$ cat src/rtl/melody_sequencer_pkg.sv
// Shared types and constants for the melody sequencer: pitch codes, FSM states, note-table entry layout.
package melody_sequencer_pkg;

    localparam int unsigned PITCH_W = 4;
    localparam int unsigned DUR_W   = 4;
    localparam int unsigned ENTRY_W = DUR_W + PITCH_W;
    localparam int unsigned ADDR_W  = 5;

    localparam logic [PITCH_W-1:0] PITCH_A     = 4'd0;
    localparam logic [PITCH_W-1:0] PITCH_DHIGH = 4'd1;
    localparam logic [PITCH_W-1:0] PITCH_C     = 4'd2;
    localparam logic [PITCH_W-1:0] PITCH_B     = 4'd3;
    localparam logic [PITCH_W-1:0] PITCH_G     = 4'd4;
    localparam logic [PITCH_W-1:0] PITCH_FIS   = 4'd5;
    localparam logic [PITCH_W-1:0] PITCH_E     = 4'd6;
    localparam logic [PITCH_W-1:0] PITCH_D     = 4'd7;
    localparam logic [PITCH_W-1:0] PITCH_REST  = 4'd15;

    typedef enum logic [2:0] {
        ST_IDLE,
        ST_FETCH,
        ST_LOAD,
        ST_PLAY,
        ST_GAP
    } state_t;

    typedef struct packed {
        logic [DUR_W-1:0]   duration;
        logic [PITCH_W-1:0] pitch;
    } note_entry_t;

endpackage

$ cat src/rtl/melody_sequencer_tempo_tick.sv
// Eighth-note tempo divider: one-cycle tick every EIGHTH_CYCLES enabled cycles, restarted on note load.
module melody_sequencer_tempo_tick #(
    parameter int unsigned EIGHTH_CYCLES = 3000000
) (
    input  logic clk,
    input  logic reset,
    input  logic clear,
    input  logic enable,
    output logic tick_c
);

    localparam int unsigned CNT_W = (EIGHTH_CYCLES > 1) ? $clog2(EIGHTH_CYCLES) : 1;
    localparam logic [CNT_W-1:0] CNT_LAST = CNT_W'(EIGHTH_CYCLES - 1);

    logic [CNT_W-1:0] sub_cnt;

    always_ff @(posedge clk) begin
        if (reset || clear) begin
            sub_cnt <= '0;
        end else if (enable) begin
            sub_cnt <= (sub_cnt == CNT_LAST) ? '0 : sub_cnt + CNT_W'(1);
        end
    end

    assign tick_c = enable && (sub_cnt == CNT_LAST);

endmodule

$ cat src/rtl/melody_sequencer.sv
// Note-table melody sequencer driving a pitch code and mute to the sine generator.
// Define MELODY_GAP_EN to insert GAP_CYCLES of silence between notes (otherwise legato).
module melody_sequencer
    import melody_sequencer_pkg::*;
#(
    parameter int unsigned EIGHTH_CYCLES = 3000000,
    parameter int unsigned SONG_LEN      = 20,
    parameter int unsigned GAP_CYCLES    = 120000
) (
    input  logic               clk,
    input  logic               reset,
    input  logic               start,
    input  logic               stop,
    input  logic               loop,
    output logic [ADDR_W-1:0]  rom_addr,
    input  logic [ENTRY_W-1:0] rom_data,
    output logic [PITCH_W-1:0] frequency,
    output logic               mute,
    output logic               busy,
    output logic               note_strobe,
    output logic               done
);

    localparam logic [ADDR_W-1:0] LAST_IDX = ADDR_W'(SONG_LEN - 1);

`ifdef MELODY_GAP_EN
    localparam int unsigned GAP_W = (GAP_CYCLES > 1) ? $clog2(GAP_CYCLES) : 1;
    localparam logic [GAP_W-1:0] GAP_LAST = GAP_W'(GAP_CYCLES - 1);
    logic [GAP_W-1:0] gap_cnt;
`endif

    state_t             state, state_d;
    logic [ADDR_W-1:0]  index, index_d;
    logic [DUR_W-1:0]   dur, unit_cnt;
    logic [PITCH_W-1:0] frequency_d;
    logic               mute_d, busy_d, note_strobe_d, done_d;
    logic               tick_c, play_end_c, advance_c, song_end_c;
    note_entry_t        entry;

    assign entry      = note_entry_t'(rom_data);
    assign rom_addr   = index;
    assign play_end_c = (state == ST_PLAY) && tick_c && (unit_cnt == dur - DUR_W'(1));
    // In LOAD an advance only happens for the end marker, which always ends the song
    assign song_end_c = (index == LAST_IDX) || (state == ST_LOAD);

    melody_sequencer_tempo_tick #(
        .EIGHTH_CYCLES(EIGHTH_CYCLES)
    ) tempo_tick (
        .clk    (clk),
        .reset  (reset),
        .clear  (state == ST_LOAD),
        .enable (state == ST_PLAY),
        .tick_c (tick_c)
    );

    // State register (index travels with the state)
    always_ff @(posedge clk) begin
        if (reset) begin
            state <= ST_IDLE;
            index <= '0;
        end else begin
            state <= state_d;
            index <= index_d;
        end
    end

    // Next-state logic
    always_comb begin
        state_d   = state;
        index_d   = index;
        advance_c = 1'b0;
        case (state)
            ST_IDLE: begin
                if (start && !stop) begin
                    state_d = ST_FETCH;
                    index_d = '0;
                end
            end
            ST_FETCH: state_d = ST_LOAD;
            ST_LOAD: begin
                if (entry.duration == '0) begin
                    advance_c = 1'b1;
                end else begin
                    state_d = ST_PLAY;
                end
            end
            ST_PLAY: begin
                if (play_end_c) begin
`ifdef MELODY_GAP_EN
                    state_d = ST_GAP;
`else
                    advance_c = 1'b1;
`endif
                end
            end
`ifdef MELODY_GAP_EN
            ST_GAP: begin
                if (gap_cnt == GAP_LAST) begin
                    advance_c = 1'b1;
                end
            end
`endif
            default: state_d = ST_IDLE;
        endcase
        if (advance_c) begin
            if (!song_end_c) begin
                index_d = index + ADDR_W'(1);
                state_d = ST_FETCH;
            end else if (loop) begin
                index_d = '0;
                state_d = ST_FETCH;
            end else begin
                state_d = ST_IDLE;
            end
        end
        if (stop && (state != ST_IDLE)) begin
            state_d = ST_IDLE;
        end
    end

    // Output logic (next values of the registered outputs)
    always_comb begin
        frequency_d   = frequency;
        mute_d        = mute;
        note_strobe_d = 1'b0;
        busy_d        = (state_d != ST_IDLE);
        done_d        = advance_c && song_end_c && !loop && !stop;
        if ((state == ST_LOAD) && (state_d == ST_PLAY)) begin
            frequency_d   = entry.pitch;
            mute_d        = (entry.pitch == PITCH_REST);
            note_strobe_d = 1'b1;
        end
        if ((state_d == ST_IDLE) || (state_d == ST_GAP)) begin
            mute_d = 1'b1;
        end
    end

    // Output registers and note counters
    always_ff @(posedge clk) begin
        if (reset) begin
            frequency   <= '0;
            mute        <= 1'b1;
            busy        <= 1'b0;
            note_strobe <= 1'b0;
            done        <= 1'b0;
            dur         <= '0;
            unit_cnt    <= '0;
`ifdef MELODY_GAP_EN
            gap_cnt     <= '0;
`endif
        end else begin
            frequency   <= frequency_d;
            mute        <= mute_d;
            busy        <= busy_d;
            note_strobe <= note_strobe_d;
            done        <= done_d;
            if (state == ST_LOAD) begin
                dur      <= entry.duration;
                unit_cnt <= '0;
            end else if ((state == ST_PLAY) && tick_c) begin
                unit_cnt <= unit_cnt + DUR_W'(1);
            end
`ifdef MELODY_GAP_EN
            gap_cnt <= (state == ST_GAP) ? gap_cnt + GAP_W'(1) : '0;
`endif
        end
    end

endmodule

$ cat config.mk
export PLATFORM = ihp-sg13g2
export DESIGN_NAME = melody_sequencer
export DESIGN_NICKNAME = d
export VERILOG_FILES = /design/src/rtl/melody_sequencer_pkg.sv /design/src/rtl/melody_sequencer_tempo_tick.sv /design/src/rtl/melody_sequencer.sv
export SDC_FILE = /design/constraint.sdc
export NUM_CORES = 1
export LEC_CHECK = 0
export BUFFER_PORTS_ARGS = -buffer_cell sg13g2_buf_2
export CAP_MARGIN = 40
export CORE_MARGIN = 20
export CORE_UTILIZATION = 35
export DETAILED_ROUTE_END_ITERATION = 6
export SLEW_MARGIN = 25
export SYNTH_ARGS = -nofsm -noshare
export SYNTH_HDL_FRONTEND = slang
export SYNTH_SLANG_ARGS = --single-unit
$ cat constraint.sdc
create_clock -name clk -period 3.1 [get_ports clk]
set_clock_uncertainty 0.2 [all_clocks]
set_input_delay 0.155 -clock clk [delete_from_list [all_inputs] [get_ports clk]]
set_output_delay 0.155 -clock clk [all_outputs]
set_load 0.02 [all_outputs]
==> results.yml, run 1 <==
route:
  vias_per_cell: 5.25
  drc_errors: 0
  wl_per_cell_um: 18.8
  antenna_left: 0
  vias: 1759
  first_pass_iters: 4
  drtIter0Drc: 75
  wl_um: 6290
cells_and_area:
  final_cell_mix: "dfrbpq_1 (45), tiehi (45), nor2_1 (33), nand2_1 (26), buf_2 (25)"
  fillers: 713
  antenna_cells: 0
  finalNetCount: 347
  drive_above_1_share_pct: 11.0
  area_growth_pct: 19.9
timing:
  holdWs_ns: 0.0347
  worst_pin_slew_ns: 0.382
  fmax_ghz: 0.506
  setup_tns_ns: 0
  rsz0062_at_grt: "no"
  post-route-period-util_pct: 63.7
  min_period_ns: 1.98
  slew_viol_final: 0
  setup_viol: 0
  final_hold_viol_count: 0
  slew_headroom_pct: 84.8
  drv_fanout: 0
clocking:
  postCtsHoldBufs: 10
  cts_made_buffers: 9
  cts_tree: "done"
  clk_latency_ns: 0.23
  htree_levels: 3
  cts_root_buffer: "buf_4"
  cts-resized-gates: 0
  cts_buffer_depth: 2
  clkSinkCount: 45
  clkTransAtPathRegs_ns: 0.05
  postCtsSetupBuffers: 0
logic_synthesis:
  ys.flop_type: "dfrbpq_1"
  yosysSeqAreaShare_pct: 52.9
  ys_ff_latch: 45
  yosysWarnings: 1
  synth_cell_types: 29
  syn_area_per_cell_sq_um: 17.2
  synth_area_sq_um: 4170
  synth.top_cell.area_share_pct: 52.9
  synth.area.top_cells: "dfrbpq_1 (53%), nor2_1 (5.7%), xor2_1 (5.6%), nand2_1 (4.5%), a21oi_1 (3.7%)"
  synth_area_leader_cell: "dfrbpq_1"
  synthCells: 243
setup_path:
  critPathKind: "flop to flop"
  start_kind: "flop"
  crit_arrival_ns: 1.89
  worstPathRequired_ns: 3.01
  crit_path_end_kind: "flop"
  cp_max_fo: 7
grt:
  grt_overflow: 0
  grt_max_degree: 9
  antenna_found_initial: 0
  grt_util_all_layers_pct: 4.20
  grt_first_pass_wirelength_um: 10500
  grt_pass1_vias: 1844
power:
  p_leak_nw: 423
  peakVddDrop_uv: 2030
  p_comb_share_pct: 3.6
  power_switching_w: 0.000144
  clkPwrFrac_pct: 21.9
  switching_share_pct: 13.7
  p_int_w: 0.000911
  powerDensity_nw_per_um2: 211
  p_seq_share_pct: 74.4
floorplan:
  start_util_pct: 36.1
  core_sq_um: 11500
  nWellTaps: 0
  rows: 28
  die_w_um: 149
  die-area_sq_um: 22200
  die_h_um: 149
  ioPinCount: 26
flow_run:
  maxCapViolCount: 0
place:
  hpwlAfterDp_um: 4740
  globalplace.congestion: 0.507
  port_buffers: 25
run_status:
  status: "finished clean"
min_path:
  min_path_type: "input pin to flop"
==> cells by family after synthesis <==
family	after synthesis	synth area share, %
simple gates	132	28.5
flops	45	52.9
other cells	1	0.174
compound gates	29	6.97
xor+xnor	25	8.71
buf+inv	10	2.35
mux	1	0.435
==> Yosys cell counts (4+ instances only) <==
cell type / instances
nand4_1: 12
or2_1: 4
dfrbpq_1: 45
nor2_1: 33
buf_1: 4
nand3_1: 11
nand2b_1: 13
inv_1: 4
nor4_1: 4
nand2_1: 26
nor2b_1: 5
a21o_1: 6
and2_1: 6
xor2_1: 16
a21oi_1: 17
xnor2_1: 9
o21ai_1: 5
nor3_1: 4
==> layer usage <==
| metal | wire length [um] | GRT usage, % | vias to the layer above |
|---|---|---|---|
| Metal5 | 0 | 0 | - |
| Metal4 | 41 | 0 | 0 |
| Metal3 | 2760 | 7.04 | 11 |
| Metal2 | 3490 | 10.1 | 739 |
| Metal1 | - | - | 1009 |
==> critical path, stage by stage (launching register included) <==
cell,delay [ns]
dfrbpq_1,0.24
and4_1,0.26
nand4_1,0.19
nor3_2,0.21
nand3_1,0.13
a21oi_1,0.16
nor4_1,0.08
dlygate4sd3_1,0.39
==> worst paths after layout <==
| kind | from | to | slack (ns) | cells after the start |
|---|---|---|---|---|
| hold reg to reg | dur[3] | dur[3] | 0.11 | 2 |
| setup / recovery | state[1] | state[0] | 1.12 | 7 |
| hold / removal | reset | unit_cnt[1] | 0.03 | 3 |
| setup reg to reg | state[1] | state[0] | 1.12 | 7 |
==> power by group through the flow <==
stage	combinational, W	sequential (W)	clock [W]
after CTS	0.0000378	0.000786	0.000243
after global routing	0.0000429	0.000785	0.000262
after detailed placement	0.0000303	0.000796	0
after floorplan	0.0000188	0.000796	0
after global placement	0.0000303	0.000796	0
final	0.0000382	0.000786	0.000232
==> per-stage QoR <==
stage	area [sq um]	std cells	power [W]	worst slack (ns)	utilization (%)
finish	5000	335	0.00106	1.12	43.3
global route	5000	335	0.00109	1.00	43.3
CTS	5000	335	0.00107	1.12	43.3
detailed placement	4690	313	0.000826	1.38	40.7
global placement	4690	313	0.000826	1.43	40.7
floorplan	4490	287	0.000815	1.55	-
==> sequential cells by signal (all words and copies together), names as in the netlist <==
| signal | flops |
|---|---|
| tempo_tick.sub_cnt | 22 |
| rom_addr | 5 |
| dur | 4 |
| frequency | 4 |
| unit_cnt | 4 |
| state | 2 |
| busy | 1 |
| done | 1 |
| mute | 1 |
| note_strobe | 1 |
==> area by class of cell <==
type / count / area (sq um) / share of cell area (%)
clock inverter: 3 / 16.3 / 0.327
timing repair buffer: 42 / 441 / 8.82
sequential: 45 / 2200 / 44.1
inverter: 4 / 21.8 / 0.436
clock buffer: 9 / 131 / 2.61
multi-input combinational: 187 / 1860 / 37.2
tie: 45 / 327 / 6.53
(Power assumes the default switching activity.)
==> inputs of run 2 (changes only) <==
clock period = 1.6 ns   (was 3.1 ns; I/O delays follow)
==> run 2 against run 1 <==
First-iteration DRC count grew 17%. Flip-flop and latch count is the same. Power grew 95%. Clock power grew 97%. Setup slack lost 1.1 ns. Routed wire length grew 6.5%. Global-route usage grew 0.13 points. Register-to-register slack lost 1.1 ns. Sequential power grew 93%. Critical endpoint is now tempo_tick.sub_cnt[19]. Largest cell class unchanged.
==> results.yml, run 2 (synthesized netlist as in run 1, its figures left out) <==
timing:
  final_hold_viol_count: 0
  drv_fanout: 0
  min_period_ns: 1.53
  slew_headroom_pct: 90.8
  fmax_ghz: 0.654
  worst_pin_slew_ns: 0.231
  post-route-period-util_pct: 95.5
  setup_viol: 0
  slew_viol_final: 0
run_status:
  status: "finished clean"
clocking:
  clkSinkCount: 45
  htree_levels: 3
  clk_latency_ns: 0.23
  clkTransAtPathRegs_ns: 0.04
  cts_root_buffer: "buf_4"
  cts_made_buffers: 9
  cts_tree: "done"
  cts_buffer_depth: 2
floorplan:
  die_w_um: 149
  nWellTaps: 0
  ioPinCount: 26
  die-area_sq_um: 22200
  core_sq_um: 11500
  rows: 28
  die_h_um: 149
  start_util_pct: 36.1
cells_and_area:
  antenna_cells: 0
  final_core_util_pct: 44.8
  area_growth_pct: 23.9
  finalNetCount: 366
  drive_above_1_share_pct: 11.9
  fillers: 723
  regMostFlops: "tempo_tick.sub_cnt"
  final_cell_count_no_fill: 354
  largest_register_ffs: 22
  final_cell_mix: "dfrbpq_1 (45), tiehi (45), nor2_1 (32), buf_2 (29), nand2_1 (26)"
route:
  antenna_left: 0
  drc_errors: 0
  wl_per_cell_um: 18.9
  wl_um: 6700
  wl_metal3_um: 2850
  drt-metal2-wl_um: 3820
  vias_per_cell: 5.16
  dr_wl_metal4_um: 32
  first_pass_iters: 4
  top_layer: "Metal4"
  vias: 1825
  drtIter0Drc: 88
place:
  globalplace.congestion: 0.505
  hpwlAfterDp_um: 4970
  port_buffers: 25
  placed_cells: 326
grt:
  grt_pass1_vias: 1889
  grt_overflow: 0
  grt_first_pass_wirelength_um: 10700
  antenna_found_initial: 0
  grt_util_all_layers_pct: 4.33
  grt_max_degree: 9
setup_path:
  crit_buf_inv: 2
  rrSetupSlack_ns: 0.07
  critPathKind: "flop to flop"
  crit_path_end_kind: "flop"
  start_kind: "flop"
  crit_slowest_cell: "dfrbpq_1"
  cp_max_fo: 5
  crit_chain: "and4_1 > buf_2 > nand4_1 > nor3_2 > buf_1 > nand3_1 > xor2_1 > nor2_1"
  critPathTopFamily: "simple AND/OR/NAND/NOR gates"
  crit_arrival_ns: 1.44
  worstPathRequired_ns: 1.51
  worst_path_largest_cell_delay_ns: 0.20
min_path:
  min_path_type: "flop to flop"
power:
  powerDensity_nw_per_um2: 399
  peakVddDrop_uv: 2530
  p_leak_nw: 410
flow_run:
  maxCapViolCount: 0
==> run 2: cell types whose count changed in the layout (fill, tap and decap cells not counted) <==
cell,delta
nor2_2,+1
buf_1,+13
buf_2,+4
nor2_1,-1
dlygate4sd3_1,+2
==> run 2: path summary, 6_finish.rpt <==
kind,from,cells past startpoint,end
worst min-delay path,frequency[1],2,frequency[1]
worst max register to register,state[0],8,tempo_tick.sub_cnt[19]
worst min register to register,frequency[1],2,frequency[1]
worst max-delay path,state[0],8,tempo_tick.sub_cnt[19]
==> run 2: area by class of cell <==
class                      instances  area [sq um]  share of cell area [%]
timing repair buffer              61           604                    11.7
sequential                        45          2200                    42.7
clock inverter                     3          16.3                   0.316
multi-input combinational        187          1860                    36.0
tie                               45           327                    6.32
inverter                           4          21.8                   0.421
clock buffer                       9           131                    2.53
==> run 2: stage by stage <==
stage	area [sq um]	hold WS, ns	TNS (ns)	setup slack (ns)	total power (W)
after global placement	4790	0.0345	0	0.0299	0.00160
after global routing	5170	0.142	-0.00159	-0.00159	0.00213
after CTS	5130	0.113	0	0.00318	0.00208
final	5170	0.111	0	0.0717	0.00206
after detailed placement	4790	0.0423	0	0.0372	0.00160
after floorplan	4490	-0.0673	0	0.0451	0.00158
==> run 2: timing repair <==
action / 4_1_cts / 5_1_grt
setup buffers: 0 / 4
gates resized for setup: 0 / 2
hold buffers: 12 / 0
endpoints found under the hold margin: 18 / 0
endpoints found under the setup margin: 0 / 7
==> run 2: report_power, final <==
group	internal (W)	total [W]	switching (W)
Clock	0.000212	0.000456	0.000244
Sequential	0.00152	0.00152	0.00000211
Combinational	0.0000377	0.0000820	0.0000442
Total	0.00177	0.00206	0.000290
==> run 2: routing by layer <==
metal | vias up | GRT usage [%]
Metal5 | - | 0
Metal4 | 0 | 0
Metal3 | 10 | 7.04
Metal2 | 777 | 10.7
Metal1 | 1038 | -
==> run 2: worst register-to-register path, delay by kind of cell, from the launching register on <==
kind,cells,stage delay [ns]
buffers and inverters,2,0.23
AND/OR/NAND/NOR,5,0.67
XOR/XNOR,1,0.11
flip-flops,1,0.20
==> inputs of run 3 (changes only) <==
CELL_PAD_IN_SITES_DETAIL_PLACEMENT = 0   (was not set)
CELL_PAD_IN_SITES_GLOBAL_PLACEMENT = 1   (was not set)
PLACE_DENSITY_LB_ADDON = 0.1   (was not set)
==> run 3 against run 2 <==
Via count grew 0.71%. Sequential share of layout area shrank 0.95 points. Non-clock buffer count is 10 higher. Critical path depth shrank 1. Cell area rose by 2.5%. Register-to-register slack improved by 0.06 ns. Die area unchanged. Global-route usage rose by 0.28 points. Utilization rose by 1.1 points. Critical path type unchanged.
==> results.yml, run 3 (synthesized netlist as in run 1, its figures left out) <==
timing:
  setup_viol: 0
  rsz0062_at_grt: "no"
  final_hold_viol_count: 0
  fin_ws_ns: 0.127
  min_period_ns: 1.47
  drv_fanout: 0
  slew_viol_final: 0
  fmax_ghz: 0.679
  worst_pin_slew_ns: 0.224
  setup_tns_ns: 0
  slew_headroom_pct: 91.1
  post-route-period-util_pct: 92.1
clocking:
  clkTransAtPathRegs_ns: 0.05
  cts_buffer_depth: 2
  htree_levels: 3
  clk_latency_ns: 0.23
  cts_tree: "done"
  clkSinkCount: 45
  cts_root_buffer: "buf_4"
  cts_made_buffers: 9
route:
  top_layer: "Metal4"
  wl_per_cell_um: 19.2
  drt-metal2-wl_um: 3960
  dr_wl_metal4_um: 30
  drtIter0Drc: 77
  vias: 1838
  antenna_left: 0
  vias_per_cell: 5.05
  drc_errors: 0
  wl_um: 7000
  first_pass_iters: 4
  wl_metal3_um: 3010
place:
  placed_cells: 330
  hpwlAfterDp_um: 5320
  place_ws_ns: -0.0317
  globalplace.congestion: 0.508
  port_buffers: 25
cells_and_area:
  final_core_util_pct: 45.9
  fillers: 732
  regMostFlops: "tempo_tick.sub_cnt"
  finalNetCount: 376
  final_cell_mix: "tiehi (45), dfrbpq_1 (42), nor2_1 (32), buf_2 (30), nand2_1 (26)"
  drive_above_1_share_pct: 13.5
  largest_register_ffs: 22
  final_cell_count_no_fill: 364
  area_growth_pct: 27.1
  final_common_cell: "tiehi"
  antenna_cells: 0
floorplan:
  start_util_pct: 36.1
  die_h_um: 149
  die-area_sq_um: 22200
  rows: 28
  ioPinCount: 26
  die_w_um: 149
  nWellTaps: 0
  core_sq_um: 11500
power:
  peakVddDrop_uv: 3200
  p_leak_nw: 403
  powerDensity_nw_per_um2: 390
setup_path:
  worstPathRequired_ns: 1.52
  critPathKind: "flop to flop"
  start_kind: "flop"
  crit_arrival_ns: 1.39
  cp_max_fo: 5
  crit_path_end_kind: "flop"
grt:
  antenna_found_initial: 0
  grt_first_pass_wirelength_um: 11400
  grt_max_degree: 9
  grt_util_all_layers_pct: 4.61
  grt_overflow: 0
  grt_pass1_vias: 1943
min_path:
  min_path_type: "flop to flop"
run_status:
  status: "finished clean"
flow_run:
  maxCapViolCount: 0
[run 3: worst paths after layout]
| path | start | end | slack [ns] | cells after the start |
|---|---|---|---|---|
| hold / removal | frequency[1] | frequency[1] | 0.11 | 2 |
| setup / recovery | tempo_tick.sub_cnt[1] | rom_addr[0] | 0.13 | 7 |
| hold reg to reg | frequency[1] | frequency[1] | 0.11 | 2 |
| setup reg to reg | tempo_tick.sub_cnt[1] | rom_addr[0] | 0.13 | 7 |
[run 3: routing by layer]
metal	GRT usage [%]	vias to the layer above
Metal5	0	-
Metal4	0	0
Metal3	7.23	3
Metal2	11.8	773
Metal1	-	1062
[run 3: stage by stage]
| stage | area [sq um] | hold slack (ns) | power (W) |
|---|---|---|---|
| global placement | 4820 | 0.0487 | 0.00161 |
| global route | 5300 | 0.130 | 0.00214 |
| floorplan | 4490 | -0.0673 | 0.00158 |
| detailed placement | 4820 | 0.0546 | 0.00160 |
| CTS | 5230 | 0.112 | 0.00209 |
| finish | 5300 | 0.106 | 0.00207 |
[run 3: critical path, stage by stage, from the launching register on]
cell	delay [ns]
dfrbpq_2	0.20
and4_1	0.17
nand4_1	0.19
nor3_2	0.11
and3_1	0.17
a221oi_1	0.09
buf_2	0.12
a21o_1	0.12
[run 3: cell type report]
| type | count | area [sq um] | share of cell area [%] |
|---|---|---|---|
| flip-flops and latches | 45 | 2210 | 41.7 |
| inverters | 4 | 21.8 | 0.411 |
| multi-input cells | 187 | 1880 | 35.4 |
| repair buffers | 71 | 715 | 13.5 |
| clock inverters | 3 | 16.3 | 0.308 |
| tie cells | 45 | 327 | 6.17 |
| clock buffers | 9 | 131 | 2.47 |
[run 3: power breakdown]
part | total, W | switching (W) | internal (W)
Sequential | 0.00152 | 0.00000199 | 0.00152
Combinational | 0.0000837 | 0.0000442 | 0.0000394
Clock | 0.000462 | 0.000249 | 0.000212
Total | 0.00207 | 0.000296 | 0.00177
[run 3: repair_timing]
item	in CTS	in global routing
endpoints found under the setup margin	5	15
hold endpoints to repair	16	0
resized for setup	0	9
hold buffers	16	0
pin swaps	1	5
setup buffers	1	5
